**src/rtl/uart_byte_fifo_if.sv**
```systemverilog
// Handshake bundle between uart_byte_fifo and its rx/tx neighbours.
// The level_o and drop_cnt_o members exist only when UART_FIFO_STATS_EN is defined.
interface uart_byte_fifo_if #(
   parameter int DATA_WIDTH = 8,
   parameter int ADDR_WIDTH = 4
);
   logic [DATA_WIDTH-1:0] rx_data_i;
   logic                  rx_v_i;
   logic [DATA_WIDTH-1:0] tx_data_o;
   logic                  tx_v_o;
   logic                  busy_i;
   logic                  empty_o;
   logic                  full_o;
   logic                  overflow_o;
`ifdef UART_FIFO_STATS_EN
   logic [ADDR_WIDTH:0]   level_o;
   logic [7:0]            drop_cnt_o;

   modport slave (
      input  rx_data_i, rx_v_i, busy_i,
      output tx_data_o, tx_v_o, empty_o, full_o, overflow_o, level_o, drop_cnt_o
   );
   modport master (
      output rx_data_i, rx_v_i, busy_i,
      input  tx_data_o, tx_v_o, empty_o, full_o, overflow_o, level_o, drop_cnt_o
   );
`else
   modport slave (
      input  rx_data_i, rx_v_i, busy_i,
      output tx_data_o, tx_v_o, empty_o, full_o, overflow_o
   );
   modport master (
      output rx_data_i, rx_v_i, busy_i,
      input  tx_data_o, tx_v_o, empty_o, full_o, overflow_o
   );
`endif
endinterface

```
**src/rtl/uart_byte_fifo.sv**
```systemverilog
// Circular byte FIFO from uart_rx to uart_tx with a busy-aware drain FSM.
// Define UART_FIFO_STATS_EN to add level_o and a saturating drop_cnt_o.
module uart_byte_fifo #(
   parameter int DATA_WIDTH = 8,
   parameter int ADDR_WIDTH = 4,
   parameter int BUSY_WAIT  = 4
) (
   input  logic            clk_i,
   input  logic            rst_i,
   uart_byte_fifo_if.slave bus
);
   localparam int DEPTH = 1 << ADDR_WIDTH;
   localparam int WCW   = $clog2(BUSY_WAIT + 1);

   localparam logic [1:0] S_IDLE    = 2'd0;
   localparam logic [1:0] S_ISSUE   = 2'd1;
   localparam logic [1:0] S_WAIT_HI = 2'd2;
   localparam logic [1:0] S_WAIT_LO = 2'd3;

   logic [DATA_WIDTH-1:0] mem_q [DEPTH];
   logic [ADDR_WIDTH-1:0] wr_ptr_q, wr_ptr_d;
   logic [ADDR_WIDTH-1:0] rd_ptr_q, rd_ptr_d;
   logic [ADDR_WIDTH:0]   count_q, count_d;
   logic                  empty_q, empty_d;
   logic                  full_q, full_d;
   logic                  overflow_q, overflow_d;
   logic                  tx_v_q, tx_v_d;
   logic [DATA_WIDTH-1:0] tx_data_q, tx_data_d;
   logic [1:0]            state_q, state_d;
   logic [WCW-1:0]        wait_cnt_q, wait_cnt_d;
   logic                  push, pop, drop;

   // A full FIFO still accepts a byte when a pop frees a slot in the same cycle.
   always_comb begin
      pop  = (state_q == S_ISSUE);
      push = bus.rx_v_i && (!full_q || pop);
      drop = bus.rx_v_i && full_q && !pop;

      state_d    = state_q;
      wait_cnt_d = wait_cnt_q;
      rd_ptr_d   = rd_ptr_q;
      wr_ptr_d   = wr_ptr_q;
      tx_data_d  = tx_data_q;
      tx_v_d     = 1'b0;
      overflow_d = overflow_q || drop;
      count_d    = count_q;

      case (state_q)
         S_IDLE: begin
            if (!empty_q && !bus.busy_i) state_d = S_ISSUE;
         end
         S_ISSUE: begin
            tx_data_d  = mem_q[rd_ptr_q];
            rd_ptr_d   = rd_ptr_q + 1'b1;
            tx_v_d     = 1'b1;
            wait_cnt_d = '0;
            state_d    = S_WAIT_HI;
         end
         S_WAIT_HI: begin
            if (bus.busy_i) begin
               state_d = S_WAIT_LO;
            end else begin
               wait_cnt_d = wait_cnt_q + 1'b1;
               if (wait_cnt_d == WCW'(BUSY_WAIT)) state_d = S_IDLE;
            end
         end
         S_WAIT_LO: begin
            if (!bus.busy_i) state_d = S_IDLE;
         end
         default: state_d = S_IDLE;
      endcase

      if (push) wr_ptr_d = wr_ptr_q + 1'b1;

      case ({push, pop})
         2'b10:   count_d = count_q + 1'b1;
         2'b01:   count_d = count_q - 1'b1;
         default: count_d = count_q;
      endcase

      empty_d = (count_d == '0);
      full_d  = (count_d == (ADDR_WIDTH + 1)'(DEPTH));
   end

   always_ff @(posedge clk_i or negedge rst_i) begin
      if (!rst_i) begin
         state_q    <= S_IDLE;
         wait_cnt_q <= '0;
         rd_ptr_q   <= '0;
         wr_ptr_q   <= '0;
         count_q    <= '0;
         empty_q    <= 1'b1;
         full_q     <= 1'b0;
         overflow_q <= 1'b0;
         tx_data_q  <= '0;
         tx_v_q     <= 1'b0;
      end else begin
         state_q    <= state_d;
         wait_cnt_q <= wait_cnt_d;
         rd_ptr_q   <= rd_ptr_d;
         wr_ptr_q   <= wr_ptr_d;
         count_q    <= count_d;
         empty_q    <= empty_d;
         full_q     <= full_d;
         overflow_q <= overflow_d;
         tx_data_q  <= tx_data_d;
         tx_v_q     <= tx_v_d;
      end
   end

   // Storage needs no reset: only slots behind wr_ptr are ever read.
   always_ff @(posedge clk_i) begin
      if (push) mem_q[wr_ptr_q] <= bus.rx_data_i;
   end

   assign bus.tx_data_o  = tx_data_q;
   assign bus.tx_v_o     = tx_v_q;
   assign bus.empty_o    = empty_q;
   assign bus.full_o     = full_q;
   assign bus.overflow_o = overflow_q;

`ifdef UART_FIFO_STATS_EN
   logic [7:0] drop_cnt_q, drop_cnt_d;

   always_comb begin
      drop_cnt_d = drop_cnt_q;
      if (drop && (drop_cnt_q != 8'hFF)) drop_cnt_d = drop_cnt_q + 1'b1;
   end

   always_ff @(posedge clk_i or negedge rst_i) begin
      if (!rst_i) drop_cnt_q <= '0;
      else        drop_cnt_q <= drop_cnt_d;
   end

   assign bus.level_o    = count_q;
   assign bus.drop_cnt_o = drop_cnt_q;
`endif
endmodule
```
**src/flat_wrapper.sv**
```systemverilog
// flat-port wrapper written by rule: the top's interface ports become plain ports
module uart_byte_fifo_flat 
#(
   parameter int DATA_WIDTH = 8,
   parameter int ADDR_WIDTH = 4,
   parameter int BUSY_WAIT  = 4
)
  (clk_i, rst_i, bus_rx_data_i, bus_rx_v_i, bus_busy_i, bus_tx_data_o, bus_tx_v_o, bus_empty_o, bus_full_o, bus_overflow_o);
  uart_byte_fifo_if #(.DATA_WIDTH(DATA_WIDTH), .ADDR_WIDTH(ADDR_WIDTH)) bus_i ();
  input  logic clk_i;
  input  logic rst_i;
  input wire logic [$bits(bus_i.rx_data_i)-1:0] bus_rx_data_i;
  input wire logic [$bits(bus_i.rx_v_i)-1:0] bus_rx_v_i;
  input wire logic [$bits(bus_i.busy_i)-1:0] bus_busy_i;
  output wire logic [$bits(bus_i.tx_data_o)-1:0] bus_tx_data_o;
  output wire logic [$bits(bus_i.tx_v_o)-1:0] bus_tx_v_o;
  output wire logic [$bits(bus_i.empty_o)-1:0] bus_empty_o;
  output wire logic [$bits(bus_i.full_o)-1:0] bus_full_o;
  output wire logic [$bits(bus_i.overflow_o)-1:0] bus_overflow_o;
  assign bus_i.rx_data_i = bus_rx_data_i;
  assign bus_i.rx_v_i = bus_rx_v_i;
  assign bus_i.busy_i = bus_busy_i;
  assign bus_tx_data_o = bus_i.tx_data_o;
  assign bus_tx_v_o = bus_i.tx_v_o;
  assign bus_empty_o = bus_i.empty_o;
  assign bus_full_o = bus_i.full_o;
  assign bus_overflow_o = bus_i.overflow_o;
  uart_byte_fifo #(.DATA_WIDTH(DATA_WIDTH), .ADDR_WIDTH(ADDR_WIDTH), .BUSY_WAIT(BUSY_WAIT)) u_core (.clk_i(clk_i), .rst_i(rst_i), .bus(bus_i));
endmodule
```
**config.mk**
```make
export PLATFORM = ihp-sg13g2
export DESIGN_NAME = uart_byte_fifo_flat
export DESIGN_NICKNAME = d
export VERILOG_FILES = /design/src/rtl/uart_byte_fifo_if.sv /design/src/rtl/uart_byte_fifo.sv /design/src/flat_wrapper.sv
export SDC_FILE = /design/constraint.sdc
export NUM_CORES = 1
export LEC_CHECK = 0
export BUFFER_PORTS_ARGS = -buffer_cell sg13g2_buf_2
export CAP_MARGIN = 20
export CORE_UTILIZATION = 40
export DETAILED_ROUTE_END_ITERATION = 16
export PLACE_DENSITY_LB_ADDON = 0.05
export SLEW_MARGIN = 25
export SYNTH_ARGS = -nofsm -noshare
export SYNTH_HDL_FRONTEND = slang
export SYNTH_SLANG_ARGS = --single-unit
export TNS_END_PERCENT = 100
```
**constraint.sdc**
```tcl
create_clock -name clk_i -period 2.3 [get_ports clk_i]
set_clock_uncertainty 0.2 [all_clocks]
set_input_delay 0.23 -clock clk_i [delete_from_list [all_inputs] [get_ports clk_i]]
set_output_delay 0.23 -clock clk_i [all_outputs]
set_load 0.005 [all_outputs]
```
# [Word level (Yosys, flattened, before mapping)]
# Memories as Yosys holds them, arrays and structs flattened. A register that Yosys moved wholly into a read port is not among the register bits.
# Cells that the tools add are included.
[classes] add_sub_neg=5 n_reduce_logical=16 n_eq_ne=11 muxes=11
[op_table] cell="5-bit case mux with 2 select lines" n=1
[op_table] cell="4-bit by 1-bit adder with 4-bit output (second input constant)" n=2
[op_table] cell="2-bit two-way mux" n=4
[op_table] cell="2-bit case mux with 4 select lines" n=1
[op_table] cell="2-bit equality test (second input constant)" n=3
[op_table] cell="3-bit case mux with 2 select lines" n=1
[op_table] cell="5-bit by 1-bit adder with 5-bit output (second input constant)" n=1
[op_table] cell="5-bit equality test (second input constant)" n=1
[op_table] cell="1-bit zero test" n=5
[op_table] cell="5-bit zero test" n=1
[op_table] cell="5-bit by 1-bit subtractor with 5-bit output (second input constant)" n=1
[op_table] cell="2-bit by 1-bit equality test with 1-bit output (second input constant)" n=2
[op_table] cell="1-bit logical AND" n=4
[op_table] cell="2-bit inequality test (second input constant)" n=2
[op_table] cell="3-bit by 1-bit adder with 3-bit output (second input constant)" n=1
[op_table] cell="3-bit equality test (second input constant)" n=1
[op_table] cell="1-bit two-way mux" n=3
[op_table] cell="3-bit two-way mux" n=1
[op_table] cell="3-bit by 2-bit inequality test with 1-bit output (second input constant)" n=1
[op_table] cell="3-bit AND reduction" n=1
[op_table] cell="2-bit zero test" n=1
[op_table] cell="1-bit logical OR" n=2
[op_table] cell="2-bit by 1-bit inequality test with 1-bit output (second input constant)" n=1
[op_table] cell="2-bit AND reduction" n=1
[op_table] cell="2-bit nonzero test" n=1
[word_totals] wordCells=53 mem_count=1 in_bits=12 ram_bits=128 reg_bits=22
[memory_table] memory="u_core.mem_q" depth=16 word_bits=8 read_ports=1 rd_clocked_by_memory_dff=1 write_ports=1 line_no="uart_byte_fifo.sv:20" source="logic [DATA_WIDTH-1:0] mem_q [DEPTH];"

# [Depth between registers and ports, before layout]
# Gate-level depths: netlist (run 1).
[depth] ltp_word=6 mapped_depth=10 depth_no_buf=6

# [Worst setup path after synthesis (run 1)]
# OpenSTA, ideal clock, no wires.
[synth_timing] kind="reg-to-reg" start="reg u_core.state_q[1]" end="mem u_core.mem_q[5][0]" required_time_ns=1.978 path_stages_with_launch=11 setup_ns=0.122 slack_ns=0.904 arrival_time_ns=1.074 synth_period_minus_slack_ns=1.396 cell_sequence="dfrbpq_1 > buf_8 > nand2b_2 > inv_1 > o21ai_1 > buf_4 > nand3b_1 > buf_2 > nor2_1 > buf_2 > mux2_1"
[synth_between] elab_chain_cells=5
[synth_lines] item="start, declared" line_no="uart_byte_fifo.sv:29" source="logic [1:0] state_q, state_d;"
[synth_lines] item="start signal, assigned" line_no="uart_byte_fifo.sv:98" source="state_q <= state_d;"
[synth_lines] item="2-bit by 1-bit equality test with 1-bit output" line_no="uart_byte_fifo.sv:35" source="pop = (state_q == S_ISSUE);"
[synth_lines] item="1-bit logical OR" line_no="uart_byte_fifo.sv:36" source="push = bus.rx_v_i && (!full_q || pop);"
[synth_lines] item="1-bit logical AND" line_no="uart_byte_fifo.sv:36"
[synth_lines] item="1-bit two-way mux" line_no="uart_byte_fifo.sv:113" source="if (push) mem_q[wr_ptr_q] <= bus.rx_data_i;"
[synth_lines] item="1-bit two-way mux (implied by the code)" line_no="uart_byte_fifo.sv:113"
[synth_lines] item="end, declared" line_no="uart_byte_fifo.sv:20"
# No other way between the ends.

# [Worst setup path in the final report (run 1)]
[layout_timing] start="reg u_core.state_q[1]" end="mem u_core.mem_q[9][3]"
# The elaborated chain is that of the path after synthesis.

==> run_results.csv, run 1 <==
group,metric,value,unit
setup_path,cp_num_buf_inv,3,
die,num_io_pins,24,
setup_path,startpoint_type,"register",
place,place_congestion,0.453,
synthesis,synth.area.top_cells,"dfrbpq_1 57%, mux2_1 20%, mux4_1 4.2%",
synthesis,synth_common_cells,"158 x dfrbpq_1, 149 x mux2_1, 37 x buf_1",
setup_path,critPathKind,"reg2reg",
synthesis,yosysMostFrequentCell,"dfrbpq_1",
routing,dr_wl_metal4,180,µm
place,dpl.hpwl,17600,µm
setup_path,crit_slowest_cell,"dfrbpq_1",
status,outcome,"finished with violations",
final_layout,area_growth,20.2,%
setup_path,cp_max_fo,8,
worst_hold_path,holdPathStages,1,
synthesis,yosysTopAreaCell,"dfrbpq_1",
routing,drt_first_iter_violations,143,
final_layout,layout.nets,816,
setup_path,worstRegToRegCells,8,
synthesis,synthFlopType,"dfrbpq_1",
clock_tree,cts_root_buf,"buf_8",
place,numPortBuffers,23,
setup_path,rr_startpoint,"u_core.state_q[1]",
final_layout,drive_gt1_share,9.70,%
timing,hold_viol,0,
place,place_area,0.0145,mm²
timing,fanout_violations,1,
final_layout,stdcell_area,0.0162,mm²
die,rows,48,
timing,maxClockFrequency,507,MHz
die,start_util,40.6,%
final_layout,antenna_cells,0,
synthesis,ys_seq_elements,158,
setup_path,rrSetupSlack,0.33,ns
clock_tree,cts_sinks,158,
final_layout,fillCellCount,1833,
timing,worstMarginPinSlew,0.485,ns
setup_path,critPathArrivalTime,2.02,ns
global_routing,grt_use_total,6.71,%
clock_tree,cts_resized,0,
flow_run,cap_violations,0,
global_routing,first_global_vias,5093,
clock_tree,cts_tree,"built",
routing,wl_per_cell,29.3,µm
clock_tree,clk_path_buf_depth,3,
clock_tree,hold_buffers,11,
routing,dr.pass1.iters,4,
worst_hold_path,hold_end,"u_core.bus.overflow_o",
pwr,ir_drop,6890,µV
setup_path,crit_chain,"nand2b_2 > inv_1 > o21ai_1 > buf_1 > nand3b_1 > nor2_1 > buf_1 > mux2_1",
timing,finalSetupViolCount,0,
setup_path,crit_required,2.35,ns
synthesis,ys_seq_area_share,57.3,%
clock_tree,cts_made_buffers,49,
setup_path,crit_family,"simple AND/OR/NAND/NOR gates",
die,die_y,219,µm
synthesis,avgSynthCellArea,22.7,µm²
clock_tree,htreeDepth,5,
worst_hold_path,worstHoldPathType,"reg2reg",
final_layout,finalNonFillerCells,804,
die,dieArea,0.0479,mm²
global_routing,antenna_found_initial,0,
synthesis,yosys_warnings,1,
routing,vias_per_cell,5.85,
routing,wl_metal3,11300,µm
clock_tree,clk_pin_slew_worst_paths,0.03,ns
clock_tree,cts_setup_buffers,0,
status,violations,"max-fanout violations",
global_routing,grt_pass1_wl,36100,µm
place,dp.cells,742,
pwr,cellLeakagePower,1180,nW
routing,drc,0,
synthesis,syn_inst,596,
setup_path,critPathCaptureType,"register",
routing,detail-route-antenna-nets,0,
timing,max-slew-margin-rel,80.7,%
timing,setup_tns,0,ns
die,taps,0,
timing,rsz0062_at_grt,"false",
routing,vias,4701,
worst_hold_path,worstHoldStart,"u_core.bus.overflow_o",
pwr,p_per_area,721,mW/mm²
timing,period_share,85.8,%
timing,period_needed,1.97,ns
setup_path,max_stage_delay,0.23,ns
final_layout,multi_input_area,0.00516,mm²
routing,routed_wl,23600,µm
timing,slew_violations,0,
synthesis,synth.top_cell.area_share,57.3,%
setup_path,timing.rr.end,"u_core.mem_q[9][3]",
setup_path,critical_path.most_common_cell,"buf_1",
die,dieWidth,219,µm
synthesis,ys_types,30,
global_routing,grt_max_degree,17,
synthesis,syn_area,0.0135,mm²
routing,drt-metal2-wl,12100,µm
final_layout,final-seq-area,0.00774,mm²
clock_tree,insertion_delay,0.37,ns
global_routing,grt-ovfl-total,0,
die,core,0.0333,mm²
final cells by class:
cell class / instances / area share [%]
Clock buffer: 49 / 9.26
Sequential cell: 158 / 47.7
Multi-Input combinational cell: 366 / 31.8
Clock inverter: 2 / 0.0671
Inverter: 8 / 0.268
Timing Repair Buffer: 93 / 5.20
Tie cell: 128 / 5.72
routing by layer:
layer   part of all wire (%)  up-vias  global-route usage [%]
Metal5                     0        -                       0
Metal4                  0.76        0                       0
Metal3                    48       46                    11.7
Metal2                    51     2143                    15.4
Metal1                     -     2512                       -
per-stage QoR:
stage,util (%),total power [mW],setup slack (ns),hold WS [ns]
4_1_cts,48.8,11.8,0.274,0.0859
3_5_place_dp,43.7,8.76,0.302,0.0781
5_1_grt,48.8,12.3,0.138,0.0973
2_1_floorplan,-,8.01,0.904,0.0670
6_report,48.8,11.7,0.327,0.0816
3_3_place_gp,43.7,8.71,0.376,0.0719
flip-flops by register name (all words and copies together), names as in the netlist:
signal                 cells
u_core.mem_q             128
u_core.bus.tx_data_o       8
u_core.count_q             5
u_core.rd_ptr_q            4
u_core.wr_ptr_q            4
u_core.wait_cnt_q          3
u_core.state_q             2
u_core.bus.empty_o         1
u_core.bus.full_o          1
u_core.bus.overflow_o      1
u_core.bus.tx_v_o          1
power by group:
group | internal, mW | switching [mW] | total, mW
Clock | 2.06 | 0.927 | 2.99
Sequential | 5.47 | 0.520 | 5.99
Combinational | 1.58 | 1.15 | 2.72
Total | 9.11 | 2.60 | 11.7
cell families (layout without fill, tap and decap cells):
group | Yosys count | after routing | share of synthesized area, %
mux | 164 | 164 | 24.2
simple gates | 133 | 133 | 8.76
flops | 158 | 158 | 57.3
buf+inv | 71 | 152 | 4.41
xor+xnor | 12 | 12 | 1.29
other cells | 1 | 128 | 0.0537
compound gates | 57 | 57 | 3.93
worst max path at each step:
stage / startpoint / to / slack [ns] / cells past startpoint
3_5_place_dp: u_core.state_q[1] / u_core.mem_q[9][3] / 0.30 / 8
3_3_place_gp: u_core.state_q[1] / u_core.mem_q[9][3] / 0.38 / 8
6_report: u_core.state_q[1] / u_core.mem_q[9][3] / 0.33 / 8
4_1_cts: u_core.state_q[1] / u_core.mem_q[9][3] / 0.27 / 8
5_1_grt: u_core.state_q[1] / u_core.mem_q[9][3] / 0.14 / 8
2_1_floorplan: u_core.state_q[1] / u_core.mem_q[5][0] / 0.90 / 10
placed cells by master, fill, tap and decap left out, drive strengths merged:
| cell | instances |
|---|---|
| dfrbpq | 158 |
| mux2 | 149 |
| buf | 131 |
| tiehi | 128 |
| nand2b | 36 |
| nand2 | 26 |
| o21ai | 26 |
| a21oi | 24 |
| nor2 | 19 |
| nand3 | 18 |
| mux4 | 15 |
| dlygate4sd3 | 11 |
| inv | 10 |
| nand4 | 9 |
| xnor2 | 9 |
| and2 | 6 |
| a22oi | 6 |
| nor2b | 5 |
| nor3 | 4 |
| xor2 | 3 |
| nor4 | 3 |
| nand3b | 3 |
| or3 | 2 |
| or2 | 1 |
| and4 | 1 |
| a21o | 1 |
No activity file was read; power rests on OpenSTA's default activity.
==> run 2: changes to the inputs <==
--- a/config.mk
+++ b/config.mk
@@ -9,6 +9,7 @@
 export CAP_MARGIN = 20
 export CORE_UTILIZATION = 40
 export DETAILED_ROUTE_END_ITERATION = 16
+export GPL_TIMING_DRIVEN = 0
 export PLACE_DENSITY_LB_ADDON = 0.05
 export SLEW_MARGIN = 25
 export SYNTH_ARGS = -nofsm -noshare
==> run 2 against run 1 <==
Global-route usage rose by 0.53 points; clock power barely moved; non-clock buffer count rose by 24; die area did not move; core utilization rose by 0.69 points; setup slack got worse by 0.071 ns; sequential power fell by 2%; register-to-register slack got worse by 0.07 ns; sequential cell count did not move; first-iteration DRC count rose by 20%; the run still ends with max-fanout violations unresolved; clock-buffer cell count did not move; fmax fell by 3.5%.
==> run_results.csv, run 2 (synthesis results as in run 1) <==
group,metric,value,unit
clock_tree,clk_path_buf_depth,3,
pwr,p_per_area,719,mW/mm²
global_routing,antenna_found_initial,0,
clock_tree,clk_pin_slew_worst_paths,0.03,ns
timing,finalSetupViolCount,0,
routing,drt_first_iter_violations,172,
routing,vias_per_cell,5.80,
setup_path,critPathCaptureType,"register",
clock_tree,htreeDepth,5,
routing,drc,0,
final_layout,largest_register_ff_count,128,
place,place_ws,-0.0973,ns
timing,rsz0062_at_grt,"false",
timing,period_needed,2.04,ns
die,core,0.0333,mm²
timing,worstMarginPinSlew,0.366,ns
final_layout,final_util,49.5,%
clock_tree,cts_made_buffers,49,
die,die_y,219,µm
setup_path,critPathKind,"reg2reg",
routing,routed_wl,25100,µm
final_layout,area_growth,21.9,%
clock_tree,cts_root_buf,"buf_8",
timing,period_share,88.9,%
pwr,cellLeakagePower,1160,nW
global_routing,grtUsagemetal3,12.6,%
pwr,p_clk_share,25.2,%
global_routing,grt_max_degree,17,
pwr,pwr-share-comb,25.1,%
timing,fin_ws,0.256,ns
pwr,ir_drop,5940,µV
place,place_congestion,0.437,
setup_path,critPathArrivalTime,2.09,ns
global_routing,use_metal4,0,%
timing,slew_violations,0,
final_layout,antenna_cells,0,
routing,wl_per_cell,30.3,µm
final_layout,drive_gt1_share,11.2,%
die,taps,0,
global_routing,metal2_usage,16.7,%
setup_path,crit_required,2.35,ns
pwr,internal_power,9.18,mW
final_layout,multi_input_area,0.00516,mm²
place,numPortBuffers,13,
die,rows,48,
routing,dr.pass1.iters,4,
flow_run,cap_violations,0,
pwr,swShare,22.4,%
final_layout,final_common_cell,"dfrbpq_1",
clock_tree,cts_tree,"built",
place,dpl.hpwl,18600,µm
setup_path,startpoint_type,"register",
place,dp.cells,766,
final_layout,finalNonFillerCells,828,
die,num_io_pins,24,
status,violations,"max-fanout violations",
pwr,power_switching,2.65,mW
final_layout,layout.nets,840,
die,dieWidth,219,µm
die,dieArea,0.0479,mm²
final_layout,final-seq-area,0.00774,mm²
die,start_util,40.6,%
timing,fanout_violations,1,
timing,max-slew-margin-rel,85.4,%
final_layout,fillCellCount,1843,
timing,maxClockFrequency,489,MHz
global_routing,grt_use_total,7.23,%
clock_tree,insertion_delay,0.37,ns
clock_tree,cts_sinks,158,
routing,vias,4803,
global_routing,grt_pass1_wl,38500,µm
global_routing,top_usage_layer,"Metal2",
final_layout,largest_register,"u_core.mem_q",
final_layout,mostFrequentLayoutCells,"158 x dfrbpq_1, 149 x mux2_1, 128 x tiehi",
routing,detail-route-antenna-nets,0,
timing,hold_viol,0,
worst_hold_path,worstHoldPathType,"reg2reg",
status,outcome,"finished with violations",
global_routing,grt-ovfl-total,0,
pwr,pwr-share-seq,49.7,%
setup_path,cp_max_fo,8,
global_routing,first_global_vias,5334,
==> run 2: metal layers <==
metal	up-vias	share of wire [%]	routed length (µm)
Metal1	2560	-	-
Metal2	2203	51	12800
Metal3	40	48	12000
Metal4	0	1.1	280
Metal5	-	0	0
==> run 2: final cells by class <==
type,count,share of cell area (%)
Inverter,8,0.264
Sequential cell,158,47.0
Multi-Input combinational cell,366,31.4
Timing Repair Buffer,54,3.16
Clock buffer,49,9.14
Buffer,63,3.35
Clock inverter,2,0.0661
Tie cell,128,5.64
==> run 2: path summary, 6_finish.rpt <==
check	startpoint	endpoint	slack [ns]	depth (start not counted)
min in group asynchronous	rst_i	u_core.bus.tx_v_o	0.32	3
max reg2reg	u_core.rd_ptr_q[0]	u_core.bus.tx_data_o[2]	0.26	10
min reg2reg	u_core.bus.overflow_o	u_core.bus.overflow_o	0.08	1
max	u_core.rd_ptr_q[0]	u_core.bus.tx_data_o[2]	0.26	10
min	u_core.bus.overflow_o	u_core.bus.overflow_o	0.08	1
max in group asynchronous	rst_i	u_core.rd_ptr_q[1]	0.77	6
==> run 2: per-stage QoR <==
| step | setup TNS (ns) | hold slack [ns] | instance area [µm²] | total power, mW |
|---|---|---|---|---|
| 6_report | 0 | 0.0827 | 16500 | 11.8 |
| 3_5_place_dp | -0.253 | 0.0808 | 14800 | 8.88 |
| 4_1_cts | 0 | 0.0886 | 16500 | 11.9 |
| 3_3_place_gp | 0 | 0.0730 | 14500 | 8.72 |
| 2_1_floorplan | 0 | 0.0670 | 14400 | 8.01 |
| 5_1_grt | 0 | 0.104 | 16500 | 12.4 |
==> run 2: critical path, stage by stage, from the launching register on <==
cell      delay [ns]
dfrbpq_1        0.17
buf_4           0.11
buf_2           0.22
buf_2           0.18
buf_2           0.19
buf_1           0.14
buf_1           0.21
o21ai_1         0.13
a22oi_1         0.15
nand4_1         0.14
nand3_1         0.07
==> run 2: timing repair <==
action	CTS	global route
setup endpoints to repair	3	3
setup buffers	0	0
hold buffers	11	0
hold endpoints to repair	57	0
resized for setup	1	2
==> run 2: power by group through the flow <==
stage | clock network, mW | logic, mW | registers, mW
floorplan | 0 | 2.24 | 5.77
global placement | 0 | 2.84 | 5.88
detailed placement | 0 | 2.95 | 5.92
CTS | 3.03 | 2.99 | 5.89
global route | 3.15 | 3.25 | 5.98
finish | 2.99 | 2.97 | 5.88
